### config.mk
export PLATFORM = asap7
export DESIGN_NAME = multicycle_main_ctrl
export DESIGN_NICKNAME = d
export VERILOG_FILES = /design/src/rtl/multicycle_main_ctrl.sv
export SDC_FILE = /design/constraint.sdc
export NUM_CORES = 1
export LEC_CHECK = 0
export BUFFER_PORTS_ARGS = -buffer_cell BUFx3_ASAP7_75t_R
export CAP_MARGIN = 20
export CORE_MARGIN = 3
export CORE_UTILIZATION = 55
export CORNER = TC
export CTS_CLUSTER_SIZE = 40
export DETAILED_ROUTE_END_ITERATION = 10
export PLACE_DENSITY_LB_ADDON = 0.2
export SLEW_MARGIN = 20
export SYNTH_ARGS = -nofsm -noshare
export SYNTH_HDL_FRONTEND = slang
export SYNTH_SLANG_ARGS = --single-unit
### constraint.sdc
# times in ps, capacitances in fF
create_clock -name clk_i -period 371 [get_ports clk_i]
set_clock_uncertainty 5 [all_clocks]
set_input_delay 74.2 -clock clk_i [delete_from_list [all_inputs] [get_ports clk_i]]
set_output_delay 74.2 -clock clk_i [all_outputs]
set_load 2 [all_outputs]
### src/rtl/multicycle_main_ctrl.sv
// Main control FSM for the multi-cycle RV32I core: sequences fetch/decode/execute/memory/write-back.
// Latency: 2-5 cycles per instruction with zero wait states; outputs are combinational from state.
// Backpressure: FETCH, MEM_RD and MEM_WR hold (outputs constant) until mem_ready_i is high.
module multicycle_main_ctrl #(
  parameter int RETIRE_W = 32
) (
  input  logic                clk_i,
  input  logic                rst_i,
  input  logic [6:0]          opcode_i,
  input  logic                mem_ready_i,
  output logic                pc_write_o,
  output logic                pc_write_cond_o,
  output logic                ir_write_o,
  output logic                mem_read_o,
  output logic                mem_write_o,
  output logic                reg_write_o,
  output logic [1:0]          ALUop_o,
  output logic                alu_imm_o,
  output logic [1:0]          alu_src_a_o,
  output logic [1:0]          alu_src_b_o,
  output logic [1:0]          pc_src_o,
  output logic [1:0]          mem_to_reg_o,
  output logic                instr_done_o,
  output logic                illegal_o,
  output logic [3:0]          state_o,
  output logic [RETIRE_W-1:0] retired_o
);

  localparam logic [6:0] OP_R    = 7'b0110011;
  localparam logic [6:0] OP_I    = 7'b0010011;
  localparam logic [6:0] OP_LW   = 7'b0000011;
  localparam logic [6:0] OP_SW   = 7'b0100011;
  localparam logic [6:0] OP_BEQ  = 7'b1100011;
  localparam logic [6:0] OP_JAL  = 7'b1101111;
  localparam logic [6:0] OP_JALR = 7'b1100111;

  typedef enum logic [3:0] {
    FETCH    = 4'd0,
    DECODE   = 4'd1,
    EXEC_R   = 4'd2,
    EXEC_I   = 4'd3,
    MEM_ADDR = 4'd4,
    MEM_RD   = 4'd5,
    MEM_WR   = 4'd6,
    WB_ALU   = 4'd7,
    WB_MEM   = 4'd8,
    BRANCH   = 4'd9,
    JUMP     = 4'd10
  } state_t;

  state_t state;
  state_t state_nxt;

  // Raw strobes before reset gating; reset must suppress every write side effect.
  logic pc_write_raw;
  logic pc_write_cond_raw;
  logic ir_write_raw;
  logic mem_write_raw;
  logic reg_write_raw;
  logic done_raw;
  logic illegal_raw;

  // State register; reset restarts at FETCH so a partial instruction is abandoned.
  always_ff @(posedge clk_i or negedge rst_i) begin
    if (!rst_i) state <= FETCH;
    else        state <= state_nxt;
  end

  // Next-state and per-state datapath controls; everything not set for a state stays 0.
  always_comb begin
    state_nxt         = state;
    pc_write_raw      = 1'b0;
    pc_write_cond_raw = 1'b0;
    ir_write_raw      = 1'b0;
    mem_write_raw     = 1'b0;
    reg_write_raw     = 1'b0;
    done_raw          = 1'b0;
    illegal_raw       = 1'b0;
    mem_read_o        = 1'b0;
    ALUop_o           = 2'b00;
    alu_imm_o         = 1'b0;
    alu_src_a_o       = 2'b00;
    alu_src_b_o       = 2'b00;
    pc_src_o          = 2'b00;
    mem_to_reg_o      = 2'b00;
    case (state)
      FETCH: begin
        mem_read_o   = 1'b1;
        alu_src_b_o  = 2'b01;
        ir_write_raw = mem_ready_i;
        pc_write_raw = mem_ready_i;
        if (mem_ready_i) state_nxt = DECODE;
      end
      DECODE: begin
        // ALUOut latches old PC + imm here for BEQ/JAL targets.
        alu_src_a_o = 2'b10;
        alu_src_b_o = 2'b10;
        case (opcode_i)
          OP_R:             state_nxt = EXEC_R;
          OP_I:             state_nxt = EXEC_I;
          OP_LW, OP_SW:     state_nxt = MEM_ADDR;
          OP_BEQ:           state_nxt = BRANCH;
          OP_JAL, OP_JALR:  state_nxt = JUMP;
          default: begin
            illegal_raw = 1'b1;
            state_nxt   = FETCH;
          end
        endcase
      end
      EXEC_R: begin
        alu_src_a_o = 2'b01;
        ALUop_o     = 2'b10;
        state_nxt   = WB_ALU;
      end
      EXEC_I: begin
        alu_src_a_o = 2'b01;
        alu_src_b_o = 2'b10;
        ALUop_o     = 2'b10;
        alu_imm_o   = 1'b1;
        state_nxt   = WB_ALU;
      end
      MEM_ADDR: begin
        alu_src_a_o = 2'b01;
        alu_src_b_o = 2'b10;
        state_nxt   = (opcode_i == OP_SW) ? MEM_WR : MEM_RD;
      end
      MEM_RD: begin
        mem_read_o = 1'b1;
        if (mem_ready_i) state_nxt = WB_MEM;
      end
      MEM_WR: begin
        mem_write_raw = 1'b1;
        done_raw      = mem_ready_i;
        if (mem_ready_i) state_nxt = FETCH;
      end
      WB_ALU: begin
        reg_write_raw = 1'b1;
        done_raw      = 1'b1;
        state_nxt     = FETCH;
      end
      WB_MEM: begin
        reg_write_raw = 1'b1;
        mem_to_reg_o  = 2'b01;
        done_raw      = 1'b1;
        state_nxt     = FETCH;
      end
      BRANCH: begin
        alu_src_a_o       = 2'b01;
        ALUop_o           = 2'b01;
        pc_write_cond_raw = 1'b1;
        pc_src_o          = 2'b01;
        done_raw          = 1'b1;
        state_nxt         = FETCH;
      end
      JUMP: begin
        reg_write_raw = 1'b1;
        mem_to_reg_o  = 2'b10;
        pc_write_raw  = 1'b1;
        done_raw      = 1'b1;
        state_nxt     = FETCH;
        if (opcode_i == OP_JALR) begin
          alu_src_a_o = 2'b01;
          alu_src_b_o = 2'b10;
          pc_src_o    = 2'b10;
        end else begin
          pc_src_o    = 2'b01;
        end
      end
      default: state_nxt = FETCH;
    endcase
  end

  assign pc_write_o      = pc_write_raw      & rst_i;
  assign pc_write_cond_o = pc_write_cond_raw & rst_i;
  assign ir_write_o      = ir_write_raw      & rst_i;
  assign mem_write_o     = mem_write_raw     & rst_i;
  assign reg_write_o     = reg_write_raw     & rst_i;
  assign instr_done_o    = done_raw          & rst_i;
  assign illegal_o       = illegal_raw       & rst_i;
  assign state_o         = state;

  // Retired-instruction counter; wraps freely, illegal opcodes never reach instr_done.
  always_ff @(posedge clk_i or negedge rst_i) begin
    if (!rst_i)            retired_o <= '0;
    else if (instr_done_o) retired_o <= retired_o + RETIRE_W'(1);
  end

endmodule

==> flow_summary.yaml, run 1 <==
logic_synthesis:
  synth_top_area_share_pct: 39.5
  synth_area_per_cell_um2: 0.137
  syn_inst: 252
  yosys_warnings: 1
  seq_area_frac_synth_pct: 39.5
  synth_cell_types: 29
  ys_ff_latch: 36
  syn_area_um2: 34.6
  synth_area_leaders: "DFFASRHQNx1 39%, XNOR2x2 7.9%, XNOR2x1 7.1%"
  synth_top_area_cell: "DFFASRHQNx1"
clock_network:
  h-tree-depth: 2
  cts_root_buffer: "BUFx2"
  cts_tree: "built"
  cts_buffers: 5
  cts_sinks: 36
  clk_latency_ps: 54
  clock_path_buffers: 2
  path_clk_slew_ps: 35
sta:
  fin_crit_sh_pct: 97.8
  fmax_ghz: 2.76
  fin_crit_ps: 363
  setup_viol_count_final: 0
  tightest_slew_ps: 94.2
  slew_headroom_pct: 70.6
  tns_ps: 0
  drv_slew: 0
  rsz0062_at_grt: "yes"
  hold_viol_final: 0
floorplanning:
  dieArea_um2: 194
  fp.coreArea_um2: 59.6
  initial_core_util_pct: 58.0
  die_y_um: 13.9
  die_w_um: 13.9
  rows: 28
  ios: 65
worst_setup_path:
  worstSetupEndpointType: "output port"
  cp.required_ps: 292
  crit_buf_inv: 3
  path_cells: "BUFx3, NOR2x1, OR4x1, OA21x2, INVx4, BUFx3"
  start_kind: "flip-flop"
  path_common_cell: "BUFx3"
  max_stage_delay_ps: 69
  slowest_stage: "DFFASRHQNx1"
  path_class: "reg2out"
  cp.arrival_ps: 284
  crit_family: "flip-flops"
  cp_max_fo: 18
cells_and_area:
  synthToLayoutAreaGrowth_pct: 28.3
  layout.nets: 370
  final_cell_area_um2: 44.4
  utilization_pct: 74.4
  n_fill_cell: 319
  multi_input_area_um2: 17.6
  antenna_cells: 0
  seq_area_um2: 13.6
  drive_gt1_share_pct: 34.9
  fin_cells: 417
placed_design:
  hpwl_um: 658
  placed_cells_incl_taps: 402
  port_buffers: 64
  place_area_um2: 42.8
  gp_congestion: 0.559
grt:
  grt-ovfl-total: 0
  first_global_vias: 2616
  grt_pass1_wl_mm: 1.31
  grt_max_degree: 43
  grtUsageTotal_pct: 5.15
pwr:
  p_leak_uw: 0.0376
  irDropWorstVdd_mv: 2.81
  power.total_uw: 497
  pwr_density_cell_nw_per_um2: 11200
routing:
  drc_errors: 0
  wl_m2_um: 238
  wl_m3_um: 405
  routedWlPerCell_um: 2.00
  drt_iter0_drc: 143
  viasPerCell: 6.70
  firstDrtPassIters: 4
  wl_m4_um: 146
  totalWireLength_um: 834
  antenna_left: 0
  vias: 2795
flow_run:
  maxCapViolCount: 0
worst_hold_path:
  hold_path.class: "in2async"
outcome:
  status: "complete, no violations"
[repair_timing]
action                                  CTS  global route
setup buffers                             3             4
endpoints found under the setup margin    3             2
gates resized for setup                   0             1
hold buffers                              0             0
[path summary, 6_finish.rpt]
path | startpoint | to | slack, ps | cells after the start
worst max-delay path | state_o[0] | instr_done_o | 8 | 6
worst min-delay path | rst_i | retired_o[22] | 29 | 2
worst max register to register | state_o[0] | retired_o[23] | 35 | 8
worst min register to register | retired_o[31] | retired_o[31] | 52 | 1
max in group asynchronous | rst_i | retired_o[7] | 306 | 2
min in group clk_i | retired_o[31] | retired_o[31] | 52 | 1
[flip-flops by register name, indices dropped and copies added (netlist names)]
register / cells
state_o: 4
retired_o: 32
[metal layers]
layer | global-route usage, % | vias to the layer above | share of wire (%)
M7 | 0 | - | 0
M6 | 0 | 0 | 0
M5 | 1.75 | 0 | 5.3
M4 | 3.60 | 50 | 18
M3 | 10.2 | 239 | 49
M2 | 9.67 | 1475 | 29
M1 | - | 1031 | -
[where the power goes]
| group | switching [uW] | internal, uW | total [uW] | leakage, uW |
|---|---|---|---|---|
| logic | 136 | 134 | 269 | 0.0294 |
| registers | 18.3 | 125 | 144 | 0.00695 |
| clock network | 39.1 | 45.1 | 84.2 | 0.00119 |
| total | 193 | 304 | 497 | 0.0376 |
[Yosys cell counts]
cell         number
NOR3x1            2
OR3x1             8
OR5x1             9
AO21x1           11
AO221x1           2
AND4x1           16
NAND2x1           3
OR4x1            20
NOR2x1            8
OR2x2             2
OA211x2           1
XNOR2x1          14
BUFx12f           1
OA21x2            3
XNOR2x2          17
TIEHIx1           1
BUFx2             8
DFFASRHQNx1      36
OR4x2             1
AND3x1           19
INVx2             2
AOI21x1           1
INVx4             1
NAND3x1           1
INVx1            44
AO32x1            1
AND2x2           13
AND5x1            5
BUFx6f            2
[layout by cell type (no fill, tap or decap), drive strengths merged]
cell       synthesis  layout
AND2              13      13
AND3              19      19
AND4              16      16
AND5               5       5
AO21              11      11
AO221              2       2
AO32               1       1
AOI21              1       1
BUF               11      85
DFFASRHQN         36      36
INV               47      47
NAND2              3       3
NAND3              1       1
NOR2               8       8
NOR3               2       2
OA21               3       3
OA211              1       1
OR2                2       2
OR3                8       8
OR4               21      21
OR5                9       9
TIEHI              1      36
XNOR2             31      31
[logic make-up (layout without fill, tap and decap cells)]
group | after synthesis | in the layout | share of synthesized area (%)
buffers and inverters | 58 | 132 | 9.44
XOR/XNOR | 31 | 31 | 15.0
flip-flops | 36 | 36 | 39.5
AND/OR/NAND/NOR | 107 | 107 | 30.5
other | 1 | 36 | 0.126
AO/OA/AOI/OAI | 19 | 19 | 5.52
[metrics by stage]
step | hold slack [ps] | worst slack, ps
after CTS | 28.6 | 0.0504
after floorplan | 48.0 | 72.9
after global routing | 26.0 | -1.08
after detailed placement | 54.1 | 42.4
after global placement | 53.6 | 45.0
final | 29.2 | 8.09
[area by class of cell]
cell class                      count  area share (%)
Timing Repair Buffer               77            15.3
Multi-Input combinational cell    157            39.8
Inverter                           47            4.80
Tap cell                           56            3.68
Tie cell                           36            3.55
Sequential cell                    36            30.8
Clock buffer                        8            2.14
Power figures use the tool's default switching activity.
==> run 2, diff against run 1 <==
--- a/config.mk
+++ b/config.mk
@@ -12,6 +12,7 @@
 export CORNER = TC
 export CTS_CLUSTER_SIZE = 40
 export DETAILED_ROUTE_END_ITERATION = 10
+export MAX_ROUTING_LAYER = M5
 export PLACE_DENSITY_LB_ADDON = 0.2
 export SLEW_MARGIN = 20
 export SYNTH_ARGS = -nofsm -noshare
==> flow_summary.yaml, run 2 (synthesis results as in run 1) <==
floorplanning:
  rows: 28
  fp.coreArea_um2: 59.6
  dieArea_um2: 194
  die_w_um: 13.9
  ios: 65
  initial_core_util_pct: 58.0
  die_y_um: 13.9
flow_run:
  maxCapViolCount: 0
pwr:
  p_leak_uw: 0.0379
  irDropWorstVdd_mv: 2.75
  pwr_density_cell_nw_per_um2: 11100
  power.total_uw: 495
routing:
  routedWlPerCell_um: 1.99
  antenna_left: 0
  wl_m2_um: 268
  viasPerCell: 6.66
  top_layer: "M5"
  firstDrtPassIters: 4
  vias: 2802
  drc_errors: 0
  wl_m3_um: 419
  totalWireLength_um: 839
  drt_iter0_drc: 121
  wl_m4_um: 123
placed_design:
  place_area_um2: 42.8
  hpwl_um: 657
  gp_congestion: 0.613
  port_buffers: 64
sta:
  fin_crit_sh_pct: 97.6
  hold_viol_final: 0
  setup_viol_count_final: 0
  drv_slew: 0
  rsz0062_at_grt: "yes"
  slew_headroom_pct: 70.8
  fmax_ghz: 2.76
  fin_crit_ps: 362
  tightest_slew_ps: 93.5
clock_network:
  h-tree-depth: 2
  cts_root_buffer: "BUFx2"
  cts_tree: "built"
  clock_path_buffers: 2
  ctsHoldBuffers: 0
  cts_sinks: 36
  path_clk_slew_ps: 37
  cts_buffers: 5
  clk_latency_ps: 54
worst_setup_path:
  worstSetupEndpointType: "output port"
  path_class: "reg2out"
  start_kind: "flip-flop"
  timing.rr.start: "state_o[0]"
  reg2reg_setup_slack_ps: 35
  cp.arrival_ps: 283
  cp_max_fo: 18
  rr_endpoint: "retired_o[23]"
  cp.required_ps: 292
  r2r_cells: 8
grt:
  grt-ovfl-total: 0
  first_global_vias: 2537
  grt_max_degree: 43
  grtUsageTotal_pct: 6.65
  grt_pass1_wl_mm: 1.30
worst_hold_path:
  hold_path.class: "in2async"
cells_and_area:
  top_register: "retired_o"
  layout_commonest_cell: "BUFx3"
  final_cell_mix: "78 x BUFx3, 44 x INVx1, 36 x DFFASRHQNx1, 36 x TIEHIx1, 20 x OR4x1"
  antenna_cells: 0
  final_cell_area_um2: 44.6
  largest_reg_flops: 32
  layout.nets: 374
  drive_gt1_share_pct: 35.6
  synthToLayoutAreaGrowth_pct: 29.0
outcome:
  status: "complete, no violations"
run 2: changes by cell type in the layout (fill, tap and decap cells not counted), sizes merged:
cell / delta
INV: +2
BUF: +2
run 2: routing by layer:
metal,up-vias,global-route usage (%)
M1,1036,-
M2,1499,10.1
M3,221,10.5
M4,46,3.15
M5,0,1.09
M6,0,-
M7,-,-
run 2: worst max path at each step:
| stage | startpoint | endpoint | slack [ps] | cells after the start |
|---|---|---|---|---|
| after floorplan | state_o[1] | pc_src_o[1] | 73 | 5 |
| after global placement | rst_i | instr_done_o | 45 | 6 |
| after detailed placement | rst_i | instr_done_o | 42 | 6 |
| after CTS | state_o[0] | alu_src_a_o[0] | 3 | 6 |
| after global routing | state_o[0] | instr_done_o | -2 | 6 |
| final | state_o[0] | instr_done_o | 9 | 6 |
run 2: layout make-up:
type,instances,area [um2]
clock buffer,6,0.569
clock inverter,2,0.160
fill,320,15.0
inverter,47,2.13
multi-input combinational,157,17.6
sequential,36,13.6
tap,56,1.63
tie,36,1.57
timing repair buffer,81,7.26
run 2: per-stage QoR:
step	util [%]	cells	worst slack [ps]	setup TNS, ps	hold WS (ps)
final	74.9	421	8.92	0	22.3
after global routing	74.9	421	-2.06	-2.06	23.9
after CTS	73.8	415	2.94	0	28.2
after detailed placement	71.8	402	42.2	0	54.1
after global placement	71.8	402	44.9	0	53.6
after floorplan	-	287	72.9	0	48.0
run 2: report_power, final:
part | internal (uW) | total, uW | switching, uW
registers | 125 | 144 | 18.3
clock network | 27.4 | 68.9 | 41.5
logic | 145 | 283 | 138
run 2: worst max-delay path, stage by stage, from the launching register on:
cell         delay [ps]
DFFASRHQNx1          71
BUFx3                23
NOR2x1               14
OR4x1                39
OA21x2               40
INVx4                15
BUFx3                21
run 2: repair_timing:
item                                    CTS  global route
endpoints found under the setup margin    3             2
setup buffers                             5             6
resized for setup                         0             2
